--- src/rtl/obstacle_ctrl_multi.sv ---
// Multi-slot obstacle controller: scrolls N_OBS obstacles left, spawns new ones
// after an LFSR-randomised gap, and keeps the score and the score-driven speed.
module obstacle_ctrl_multi #(
    parameter int          N_OBS      = 4,
    parameter int          X_W        = 10,
    parameter int          SCREEN_W   = 640,
    parameter int          TYPE_W     = 3,
    parameter int          SCORE_W    = 16,
    parameter int          SCORE_DIV  = 8,
    parameter int          SPEED_INIT = 2,
    parameter int          SPEED_MAX  = 8,
    parameter int          SPEED_STEP = 100,
    parameter logic [15:0] LFSR_SEED  = 16'hACE1
) (
    input  logic                               clk,
    input  logic                               rst,
    input  logic                               game_tick,
    input  logic                               over,
    input  logic [8:0]                         min_gap,
    output logic [N_OBS*(1+TYPE_W+X_W)-1:0]    obstacles,
    output logic [SCORE_W-1:0]                 score,
    output logic [3:0]                         speed
);

    localparam int W      = 1 + TYPE_W + X_W;
    localparam int TICK_W = $clog2(SCORE_DIV + 1);
    localparam int STEP_W = $clog2(SPEED_STEP + 1);
    localparam int GAP_W  = 10;

    logic [N_OBS-1:0]  valid;
    logic [TYPE_W-1:0] kind [N_OBS];
    logic [X_W-1:0]    xpos [N_OBS];
    logic [TICK_W-1:0] tick_cnt;
    logic [STEP_W-1:0] step_cnt;
    logic [GAP_W-1:0]  gap_cnt;
    logic [15:0]       lfsr;
    logic [15:0]       lfsr_next;
    logic [N_OBS-1:0]  spawn_sel;
    logic [X_W-1:0]    speed_x;
    logic              step;
    logic              spawn_go;
    logic              score_inc;

    // Galois form of x^16+x^14+x^13+x^11, shifting right.
    assign lfsr_next = {1'b0, lfsr[15:1]} ^ (lfsr[0] ? 16'hB400 : 16'h0000);

    assign step      = game_tick & ~over;
    // One-hot of the lowest clear bit of valid, i.e. the lowest free slot.
    assign spawn_sel = ~valid & (valid + N_OBS'(1));
    assign spawn_go  = step && (gap_cnt == '0) && (|(~valid));
    assign score_inc = step && (tick_cnt == TICK_W'(SCORE_DIV - 1)) && (score != '1);
    assign speed_x   = X_W'(speed);

    always_ff @(posedge clk) begin
        if (rst) begin
            valid    <= '0;
            for (int i = 0; i < N_OBS; i++) begin
                kind[i] <= '0;
                xpos[i] <= '0;
            end
            score    <= '0;
            speed    <= 4'(SPEED_INIT);
            tick_cnt <= '0;
            step_cnt <= '0;
            gap_cnt  <= {1'b0, min_gap};
            lfsr     <= LFSR_SEED;
        end else begin
            lfsr <= lfsr_next;
            if (step) begin
                // Spawn only targets a slot that was free before this tick, so it
                // never collides with a slot retiring in the same step.
                for (int i = 0; i < N_OBS; i++) begin
                    if (spawn_go && spawn_sel[i]) begin
                        valid[i] <= 1'b1;
                        kind[i]  <= lfsr[TYPE_W-1:0];
                        xpos[i]  <= X_W'(SCREEN_W - 1);
                    end else if (valid[i]) begin
                        if (xpos[i] >= speed_x)
                            xpos[i] <= xpos[i] - speed_x;
                        else
                            valid[i] <= 1'b0;
                    end
                end

                if (gap_cnt != '0)
                    gap_cnt <= gap_cnt - GAP_W'(1);
                else if (spawn_go)
                    gap_cnt <= {1'b0, min_gap} + {5'b00000, lfsr[12:8]};

                if (tick_cnt == TICK_W'(SCORE_DIV - 1))
                    tick_cnt <= '0;
                else
                    tick_cnt <= tick_cnt + TICK_W'(1);

                // step_cnt tracks score modulo SPEED_STEP without a divider.
                if (score_inc) begin
                    score <= score + SCORE_W'(1);
                    if (step_cnt == STEP_W'(SPEED_STEP - 1)) begin
                        step_cnt <= '0;
                        if (speed < 4'(SPEED_MAX))
                            speed <= speed + 4'd1;
                    end else begin
                        step_cnt <= step_cnt + STEP_W'(1);
                    end
                end
            end
        end
    end

    always_comb begin
        obstacles = '0;
        for (int i = 0; i < N_OBS; i++)
            obstacles[i*W +: W] = {valid[i], kind[i], xpos[i]};
    end

endmodule

--- config.mk ---
export PLATFORM = asap7
export DESIGN_NAME = obstacle_ctrl_multi
export DESIGN_NICKNAME = d
export VERILOG_FILES = /design/src/rtl/obstacle_ctrl_multi.sv
export SDC_FILE = /design/constraint.sdc
export NUM_CORES = 1
export LEC_CHECK = 0
export ABC_AREA = 0
export ABC_CLOCK_PERIOD_IN_PS = 820
export BUFFER_PORTS_ARGS = -buffer_cell BUFx2_ASAP7_75t_R
export CAP_MARGIN = 5
export CORE_ASPECT_RATIO = 1.2
export CORE_MARGIN = 1.2
export CORE_UTILIZATION = 55
export CORNER = BC
export CTS_BUF_LIST = BUFx4_ASAP7_75t_R
export DETAILED_ROUTE_END_ITERATION = 6
export PLACE_DENSITY = 0.77
export SYNTH_ARGS = -nofsm -noshare
export SYNTH_HDL_FRONTEND = slang
export SYNTH_SLANG_ARGS = --single-unit
--- constraint.sdc ---
# times in ps, capacitances in fF
create_clock -name clk -period 820 [get_ports clk]
set_input_delay 164 -clock clk [delete_from_list [all_inputs] [get_ports clk]]
set_output_delay 164 -clock clk [all_outputs]
set_load 5 [all_outputs]
--- asap7_excerpts/config.mk ---
# Excerpt of asap7/config.mk
# A value set with ?= is a default, which the design's own settings replace.
export DONT_USE_CELLS          = *x1p*_ASAP7* *xp*_ASAP7*
export DONT_USE_CELLS          += SDF* ICG*
export MIN_ROUTING_LAYER       ?= M2
export MIN_CLK_ROUTING_LAYER   ?= M4
export MAX_ROUTING_LAYER       ?= M7
--- asap7_excerpts/tech.lef ---
# Excerpt of asap7/lef/asap7_tech_1x_201209.lef
LAYER M2
  TYPE ROUTING ;
  DIRECTION HORIZONTAL ;
  WIDTH 0.018 ;
  PITCH 0.045 0.036 ;
END M2
LAYER M3
  TYPE ROUTING ;
  DIRECTION VERTICAL ;
  PITCH 0.036 ;
  WIDTH 0.018 ;
END M3
LAYER M4
  TYPE ROUTING ;
  DIRECTION HORIZONTAL ;
  PITCH 0.048 ;
  WIDTH 0.024 ;
END M4
LAYER M5
  TYPE ROUTING ;
  DIRECTION VERTICAL ;
  PITCH 0.048 ;
  WIDTH 0.024 ;
END M5
LAYER M6
  TYPE ROUTING ;
  DIRECTION HORIZONTAL ;
  PITCH 0.064 ;
  WIDTH 0.032 ;
END M6
LAYER M7
  TYPE ROUTING ;
  DIRECTION VERTICAL ;
  PITCH 0.064 ;
  WIDTH 0.032 ;
  TYPE ROUTING ;
  DIRECTION VERTICAL ;
END M7
# Excerpt of asap7/lef/asap7sc7p5t_28_R_1x_220121a.lef
SITE asap7sc7p5t
  CLASS CORE ;
  SIZE 0.054 BY 0.270 ;
END asap7sc7p5t
--- asap7_excerpts/setRC.tcl ---
# Excerpt of asap7/setRC.tcl
# kohm/um and fF/um, for estimates until the routed wires are extracted.
set_layer_rc -layer M2 -resistance 4.62311E-02 -capacitance 1.84542E-01
set_layer_rc -layer M3 -resistance 3.63251E-02 -capacitance 1.53955E-01
set_layer_rc -layer M4 -resistance 2.03083E-02 -capacitance 1.89434E-01
set_layer_rc -layer M5 -resistance 1.93005E-02 -capacitance 1.71593E-01
set_layer_rc -layer M6 -resistance 1.18619E-02 -capacitance 1.76146E-01
set_layer_rc -layer M7 -resistance 1.25311E-02 -capacitance 1.47030E-01
set_wire_rc -signal -resistance 3.23151E-02 -capacitance 1.73323E-01
set_wire_rc -clock -resistance 5.13971E-02 -capacitance 1.44549E-01
--- asap7_excerpts/cells.lib ---
/* Parts of the Liberty data used for synthesis and timing (excerpt, values as in the source).
   Cells: for some kinds of gate, the type with the most instances after synthesis. Some cells of
   the worst setup path after layout are included. Some of that path's arcs have their delay table,
   with only the index points near the path's slews and loads. Where several tables fit an arc's
   edges, the slowest sets its delay; tables that set no delay on this path are left out. Further
   tables are examples, with their first few index points only. Units and nominal conditions, the
   same in each file, are given once. Everything else is left out. */
/* asap7/lib/NLDM/asap7sc7p5t_AO_RVT_FF_nldm_211120.lib.gz */
library (asap7sc7p5t_AO_RVT_FF_nldm_211120) {
  delay_model : table_lookup;
  capacitive_load_unit (1,ff);
  leakage_power_unit : "1pW";
  time_unit : "1ps";
  voltage_unit : "1V";
  input_threshold_pct_fall : 50;
  input_threshold_pct_rise : 50;
  nom_temperature : 0;
  nom_voltage : 0.77;
  output_threshold_pct_fall : 50;
  output_threshold_pct_rise : 50;
  slew_lower_threshold_pct_fall : 10;
  slew_lower_threshold_pct_rise : 10;
  slew_upper_threshold_pct_fall : 90;
  slew_upper_threshold_pct_rise : 90;
  operating_conditions (PVT_0P77V_0C) {
    process : 1;
    temperature : 0;
    voltage : 0.77;
  }
  lu_table_template (delay_template_7x7_x1) {
    variable_1 : input_net_transition;
    variable_2 : total_output_net_capacitance;
  }
  cell (AO21x1_ASAP7_75t_R) {
    area : 0.08748;
    leakage_power () {
      value : 82.0151;
    }
    pin (Y) {
      direction : output;
      function : "(A1 * A2) + (B)";
      max_capacitance : 46.08;
      timing () {
        related_pin : "B";
        timing_sense : positive_unate;
        timing_type : combinational;
        when : "(!A1 * A2)";
        cell_fall (delay_template_7x7_x1) {
          index_1 ("20, 40, 80");
          index_2 ("2.88, 5.76, 11.52");
          values ( \
            "24.1997, 31.1317, 44.5267", \
            "27.5874, 34.5734, 48.0512", \
            "32.6428, 39.769, 53.2913" \
          );
        }
      }
    }
    pin (A1) {
      direction : input;
      capacitance : 0.620008;
    }
    pin (A2) {
      direction : input;
      capacitance : 0.634173;
    }
    pin (B) {
      direction : input;
      capacitance : 0.634463;
    }
  }
}
/* asap7/lib/NLDM/asap7sc7p5t_INVBUF_RVT_FF_nldm_220122.lib.gz */
library (asap7sc7p5t_INVBUF_RVT_FF_nldm_211120) {
  lu_table_template (delay_template_7x7_x1) {
    variable_1 : input_net_transition;
    variable_2 : total_output_net_capacitance;
  }
  power_lut_template (power_template_7x7_x1) {
    variable_1 : input_transition_time;
    variable_2 : total_output_net_capacitance;
  }
  cell (BUFx2_ASAP7_75t_R) {
    area : 0.0729;
    pin (Y) {
      direction : output;
      function : "A";
      max_capacitance : 92.16;
      timing () {
        related_pin : "A";
        timing_sense : positive_unate;
        timing_type : combinational;
        cell_fall (delay_template_7x7_x1) {
          index_1 ("5, 10, 20");
          index_2 ("23.04, 46.08");
          values ( \
            "39.8217, 66.6058", \
            "41.4448, 68.2199", \
            "44.5322, 71.325" \
          );
        }
      }
    }
    pin (A) {
      direction : input;
      capacitance : 0.577042;
    }
  }
  cell (INVx1_ASAP7_75t_R) {
    area : 0.04374;
    leakage_power () {
      value : 32.6162;
    }
    pin (Y) {
      direction : output;
      function : "!A";
      max_capacitance : 46.08;
      internal_power () {
        related_pin : "A";
        rise_power (power_template_7x7_x1) {
          index_1 ("5, 10");
          index_2 ("0.72, 1.44");
          values ( \
            "0.156114, 0.160783", \
            "0.150311, 0.153121" \
          );
        }
      }
    }
    pin (A) {
      direction : input;
      capacitance : 0.683716;
    }
  }
}
/* asap7/lib/NLDM/asap7sc7p5t_OA_RVT_FF_nldm_211120.lib.gz */
library (asap7sc7p5t_OA_RVT_FF_nldm_211120) {
  lu_table_template (delay_template_7x7_x1) {
    variable_1 : input_net_transition;
    variable_2 : total_output_net_capacitance;
  }
  cell (OA211x2_ASAP7_75t_R) {
    area : 0.11664;
    pin (Y) {
      direction : output;
      function : "(A1 * B * C) + (A2 * B * C)";
      max_capacitance : 92.16;
      timing () {
        related_pin : "B";
        timing_sense : positive_unate;
        timing_type : combinational;
        when : "(A1 * !A2 * C)";
        cell_rise (delay_template_7x7_x1) {
          index_1 ("20, 40, 80");
          index_2 ("1.44, 2.88");
          values ( \
            "23.1398, 26.0131", \
            "26.4805, 29.3783", \
            "31.1731, 34.1676" \
          );
        }
      }
    }
    pin (A1) {
      direction : input;
      capacitance : 0.541166;
    }
    pin (A2) {
      direction : input;
      capacitance : 0.570419;
    }
    pin (B) {
      direction : input;
      capacitance : 0.437017;
    }
    pin (C) {
      direction : input;
      capacitance : 0.447261;
    }
  }
}
/* asap7/lib/NLDM/asap7sc7p5t_SIMPLE_RVT_FF_nldm_211120.lib.gz */
library (asap7sc7p5t_SIMPLE_RVT_FF_nldm_250407) {
  lu_table_template (delay_template_7x7) {
    variable_1 : input_net_transition;
    variable_2 : total_output_net_capacitance;
  }
  cell (NAND2x1_ASAP7_75t_R) {
    area : 0.08748;
    pin (Y) {
      direction : output;
      function : "(!A) + (!B)";
      max_capacitance : 46.08;
      timing () {
        related_pin : "B";
        timing_sense : negative_unate;
        timing_type : combinational;
        cell_fall (delay_template_7x7) {
          index_1 ("40, 80");
          index_2 ("0.72, 1.44, 2.88, 5.76");
          values ( \
            "9.01385, 12.2779, 17.3905, 25.3686", \
            "10.4924, 14.7092, 21.5665, 32.2384" \
          );
        }
      }
    }
    pin (A) {
      direction : input;
      capacitance : 1.07898;
    }
    pin (B) {
      direction : input;
      capacitance : 1.08055;
    }
  }
}
/* asap7/lib/NLDM/asap7sc7p5t_SEQ_RVT_FF_nldm_220123.lib */
library (asap7sc7p5t_SEQ_RVT_FF_nldm_220123) {
  power_lut_template (passive_power_template_7x1) {
    variable_1 : input_transition_time;
  }
  cell (DFFHQNx1_ASAP7_75t_R) {
    area : 0.2916;
    leakage_power () {
      value : 150.698;
    }
    pin (QN) {
      direction : output;
      function : "IQN";
      max_capacitance : 46.08;
    }
    pin (CLK) {
      direction : input;
      capacitance : 0.52201;
      internal_power () {
        when : "(!D * !QN)";
        fall_power (passive_power_template_7x1) {
          index_1 ("5, 10, 20");
          values ( \
            "0.729938, 0.724046, 0.718802" \
          );
        }
      }
    }
    pin (D) {
      direction : input;
      capacitance : 0.62135;
    }
    ff (IQN,IQNN) {
      clocked_on : "CLK";
      next_state : "!D";
    }
  }
}
Word level (Yosys, flattened, before mapping)
Memories as Yosys holds them, arrays and structs flattened.
Cells that the tools add are included.
- add/sub/neg operators: 11
- $lt $le $gt $ge: 5
- equality and inequality tests: 3
- mux-type cells: 65
- bitwise operators: 17
- reduce and logical (&&, ||, !) cells: 18
- operators by type and width (cell ; count):
    10-bit 2-to-1 mux ; 10
    1-bit 2-to-1 mux ; 46
    10-bit by 4-bit greater-or-equal comparator with 1-bit output ; 4
    10-bit by 4-bit subtractor with 10-bit output ; 4
    9-bit 2-to-1 mux ; 2
    16-bit by 1-bit adder with 16-bit output (second input constant) ; 1
    16-bit 2-to-1 mux ; 1
    16-bit inequality test (second input constant) ; 1
    15-bit by 16-bit XOR with 16-bit output ; 1
    4-bit by 1-bit adder with 4-bit output (second input constant) ; 3
    3-bit 2-to-1 mux ; 4
    1-bit bitwise OR ; 12
    9-bit by 5-bit adder with 10-bit output ; 1
    10-bit logical NOT ; 1
    10-bit nonzero test ; 1
    10-bit by 1-bit subtractor with 10-bit output (second input constant) ; 1
    1-bit logical AND ; 8
    7-bit by 1-bit adder with 7-bit output (second input constant) ; 1
    7-bit equality test (second input constant) ; 1
    7-bit 2-to-1 mux ; 1
    2-bit AND reduction ; 3
    4-bit bitwise AND ; 1
    4-bit by 3-bit equality test with 1-bit output (second input constant) ; 1
    4-bit < comparator (second input constant) ; 1
    8 further kinds ; 9
- flip-flop bits (word level): 61
- memory bits (writable): 52
- bits of input ports: 13
- output and inout bits: 76
- word-level logic and storage cells: 129
- memories: 2
- memories (name ; words ; bits a word ; read ports ; clocked after memory_dff ; wr ports ; RTL line ; text):
    xpos ; 4 ; 10 ; 4 ; 0 ; 4 ; 32 ; logic [X_W-1:0] xpos [N_OBS];
    kind ; 4 ; 3 ; 4 ; 0 ; 4 ; 31 ; logic [TYPE_W-1:0] kind [N_OBS];

Logic depth before layout (Yosys ltp)
- depth after elaboration: 11
- mapped depth: 12
- mapped depth without buffers: 10

Worst setup path before layout
OpenSTA, ideal clock, no wires.
- path type: input port to flip-flop
- from: input game_tick
- to: register score[11]
- setup time: 15.0 ps
- data arrival time: 339.3 ps
- setup slack: 465.6 ps
- stages: 8
- path buffers: 1
- path through: INVx1 OR5x1 OR5x1 BUFx3 OR2x2 OR3x1 XNOR2x2 AND2x2
- word-level cells in the longest chain between the ends: 4
- RTL lines (what ; RTL line ; text):
    from (decl) ; 17 ; input logic game_tick,
    1-bit bitwise AND (*) ; 47 ; assign step = game_tick & ~over;
    1-bit logical AND (2 in a row) ; 51 ; assign score_inc = step && (tick_cnt == TICK_W'(SCORE_DIV - 1)) && (score != '1);
    2-bit AND reduction (no source line) (*) ; n/a ;
    to (signal assigned) ; 97 ; score <= score + SCORE_W'(1);
    to (decl) ; 21 ; output logic [SCORE_W-1:0] score,
Mark *: on every way between the ends. The rest lies on a longest branch, timed or not.
A chain may end at the register's enable or synchronous reset.

Use of the excerpt's cells after synthesis
- instances and area (cell type ; count ; area of all instances (sq um)):
    INVx1 ; 116 ; 5.074
    DFFHQNx1 ; 113 ; 32.951
    AO21x1 ; 46 ; 4.024
    NAND2x1 ; 46 ; 4.024
    OA211x2 ; 24 ; 2.799
    BUFx2 ; 19 ; 1.385
    types not in the excerpt (40) ; 341 ; 38.870
    all cells ; 705 ; 89.128

Cell delays on the worst setup path of the routed design
Loads are pin plus wire capacitance. Wire resistance can move a delay away from a plain table lookup.
- path type: input port to flip-flop
- input arrival: 164.0 ps
- arcs (cell type ; timing arc ; edge in and out ; input wire delay (ps) ; input transition (ps) ; output load (fF) ; cell delay (ps)):
    BUFx2 ; A to Y ; fall to fall ; 0.1 ; 0.2 ; 45.92 ; 54.8
    INVx1 ; A to Y ; fall to rise ; 16.5 ; 139.5 ; 1.47 ; 26.6
    AND3x2 ; A to Y ; rise to rise ; 0.1 ; 33.1 ; 14.52 ; 46.2
    NAND2x1 ; B to Y ; rise to fall ; 0.6 ; 51.4 ; 2.00 ; 15.1
    AO21x1 ; B to Y ; fall to fall ; 0.2 ; 20.9 ; 10.94 ; 42.6
    NAND2x2 ; B to Y ; fall to rise ; 1.2 ; 60.1 ; 5.60 ; 26.4
    OA211x2 ; B to Y ; rise to rise ; 0.3 ; 33.9 ; 0.72 ; 24.0
    OA21x2 ; A1 to Y ; rise to rise ; 0.1 ; 9.3 ; 0.80 ; 15.9
- data arrival time: 434.6 ps
- data required time: 863.7 ps
- setup slack: 429.1 ps

==> summary.md <==
| Metric | Value |
|---|---|
| Status | `finished clean` |
| M3 Use GR | `0.2020` |
| Cells after Synth | `705` |
| Startpoint type of the worst setup path | `primary input` |
| Leakage power | `65.33 nW` |
| Hold_buf cts | `0` |
| Total clock sinks | `approximately 110` |
| Net Count, Synth | `727` |
| Commonest non-fill, non-tap cell in the layout | `INVx1` |
| First-pass GRT wire length | `2.805 mm` |
| Worst EP required | `864 ps` |
| Post-CTS Setup Inserts | `0` |
| Ys Warns | `1` |
| Total vias in the final route | `around 6400` |
| Sequential area share after synthesis | `0.3697` |
| Port bufs | `88` |
| Commonest cells after routing, fill and taps aside | `INVx1, DFFHQNx1, BUFx2, NAND2x1, AO21x1` |
| Share of flip-flops with an asynchronous set or reset | `0` |
| CP arrival | `435 ps` |
| Share of cells above drive strength 1 | `0.3434` |
| HP Class | `reg2reg` |
| I/O Pins | `between 80 and 90` |
| CTS clk-pin slew, worst paths | `15 ps` |
| Hold_ws | `31.03 ps` |
| Nets | `805` |
| WS Path Type | `in2reg` |
| Cell taking the most area after synthesis | `DFFHQNx1` |
| Antenna viol nets, final | `0` |
| Final min period | `slightly below 400 ps` |
| M4 wire len | `166 um` |
| Fin. max-slew vios | `0` |
| Initial Utilization | `0.5601` |
| Yosys reg bits | `113` |
| Die ar. | `around 230 um2` |
| Worst skew pair latency | `about 55 ps` |
| WL final | `about 1.7 mm` |
| HPWL Detailed | `approximately 1.3 mm` |
| Core area | `159.1 um2` |
| Worst Clk Skew | `4.816 ps` |
| Yosys top cell area share | `0.3697` |
| Area growth syn-to-layout | `10.96%` |
| Slew headroom | `0.4901` |
| Power per cell area | `4037 nW/um2` |
| Largest net degree at the start of global routing | `59` |
| Final hold viol count | `0` |
| Die X | `14.02 um` |
| Wire per inst | `1.913 um` |
| Final period util | `0.4767` |
| Avg Cell Area, Syn | `0.1264 um2` |
| Initial drt markers | `just over 80` |
| Max_cap viols | `0` |
| Routed wl M3 | `882 um` |
| Via-per-instance ratio | `around 7` |
| Worst path slowest cell | `BUFx2` |
| Die H | `16.34 um` |
| Row cnt | `51` |
| Syn Std Cell Area | `between 80 and 90 um2` |
| TritonCTS clock tree | `done` |
| Post-synth top flop | `DFFHQNx1` |
| Antenna cell count | `0` |
| M2 usage | `0.1889` |
| Top post-synthesis cells by area | `DFFHQNx1, INVx1, AO21x1` |
| DR pass1 iterations | `4` |
| RSZ-0062 raised after global routing | `no` |
| Number of global-route vias before repair | `6187` |
| Drc violations | `0` |
| H-tree levels | `4` |
| CP max FO | `between 40 and 50` |
| RePlAce Congestion | `0.5509` |
| Clock Path Buffers | `2` |
| CP cell instances | `BUFx2 -> INVx1 -> AND3x2 -> NAND2x1 -> AO21x1 -> NAND2x2 -> OA211x2 -> OA21x2` |
| Slowest cell delay on critical path | `55 ps` |
| Total GRT Usage | `0.09414` |
| WL M2 | `603 um` |
| Number of CTS-inserted buffers | `17` |
| Yosys cell types | `46` |
| Worst slew pin tran | `163.2 ps` |
| GRT Residual Overflow | `0` |
| Final setup fails | `0` |
| GR Layer Usage M4 | `0.03288` |
| Layer with the highest usage | `M3` |
| Fmax | `approximately 2600 MHz` |
| Post-CTS Resized | `0` |
| Setup_tns | `0 ps` |
| Max VDD drop | `925.9 uV` |
| Endpoint class of the critical path | `register` |
| Clock Root Buffer | `BUFx4` |
==> critical path, delay by kind of cell <==
kind / cells / cell delay, ps
compound gates: 3 / 83
buf+inv: 2 / 81
simple gates: 3 / 88
==> layer usage <==
| metal | vias up | share of wire |
|---|---|---|
| M5 | 0 | 0.037 |
| M1 | 2514 | - |
| M2 | 3428 | 0.35 |
| M7 | - | 0 |
| M4 | 72 | 0.097 |
| M3 | 349 | 0.51 |
| M6 | 0 | 0 |
==> final timing paths <==
path | start | end | slack, ps | depth (start not counted)
hold reg to reg | lfsr[5]$_SDFF_PP1_ | lfsr[4]$_SDFF_PP0_ | 31 | 1
setup reg to reg | speed[0]$_SDFFE_PP0P_ | xpos[1][4]$_SDFFCE_PN0P_ | 493 | 9
setup / recovery | rst | xpos[1][4]$_SDFFCE_PN0P_ | 429 | 8
hold / removal | lfsr[5]$_SDFF_PP1_ | lfsr[4]$_SDFF_PP0_ | 31 | 1
==> kinds of logic (layout without fill, tap and decap cells) <==
kind of cell | count (synthesis) | count (layout) | share of synthesized area
AND/OR/NAND/NOR | 230 | 230 | 0.2457
XOR/XNOR | 34 | 34 | 0.06118
buffers and inverters | 149 | 239 | 0.08670
AO/OA/AOI/OAI | 162 | 162 | 0.2043
flip-flops | 113 | 113 | 0.3697
adder cells (fa/ha/maj) | 17 | 17 | 0.03239
==> cell type report <==
| cell class | instances | area [um2] |
|---|---|---|
| timing repair buffer | 89 | 6.503 |
| clock buffer | 21 | 2.143 |
| fill | 834 | 60.23 |
| sequential | 113 | 32.95 |
| multi-input combinational | 443 | 48.45 |
| inverter | 119 | 5.263 |
| tap | 102 | 2.974 |
| clock inverter | 10 | 0.6124 |
==> power breakdown <==
group / internal [mW] / switching, mW
registers: 0.212 / 0.00491
logic: 0.0211 / 0.0187
clock network: 0.0646 / 0.0775
==> registers in the layout, indices dropped and copies added, names as in the netlist <==
signal    cells
tick_cnt      4
valid         4
kind         12
gap_cnt      10
speed         4
lfsr         16
score        16
step_cnt      7
xpos         40
==> through the flow <==
step,setup WS [ps],instances,area [um2],power (mW),utilization
floorplan,465.6,705,89.13,0.2595,-
global placement,379.3,866,96.14,0.2634,0.6042
detailed placement,376.8,866,96.14,0.2641,0.6042
CTS,436.5,897,98.90,0.4011,0.6215
global route,421.5,897,98.90,0.4100,0.6215
finish,429.1,897,98.90,0.3993,0.6215
==> cell usage after synthesis, types with 5 or more instances <==
cell type / count
INVx1: 116
DFFHQNx1: 113
AO21x1: 46
NAND2x1: 46
AND3x1: 37
AND2x2: 32
OR3x1: 31
XNOR2x2: 25
OA211x2: 24
NOR2x1: 21
OA21x2: 21
AOI21x1: 20
BUFx2: 19
OAI21x1: 19
AND4x1: 13
OR2x2: 13
BUFx3: 9
FAx1: 9
XOR2x2: 9
MAJx2: 8
AO32x1: 7
OR4x1: 7
AO221x1: 6
AO22x1: 6
AOI211x1: 6
OR5x1: 6
AND5x1: 5
No activity file was read; power rests on OpenSTA's default activity.
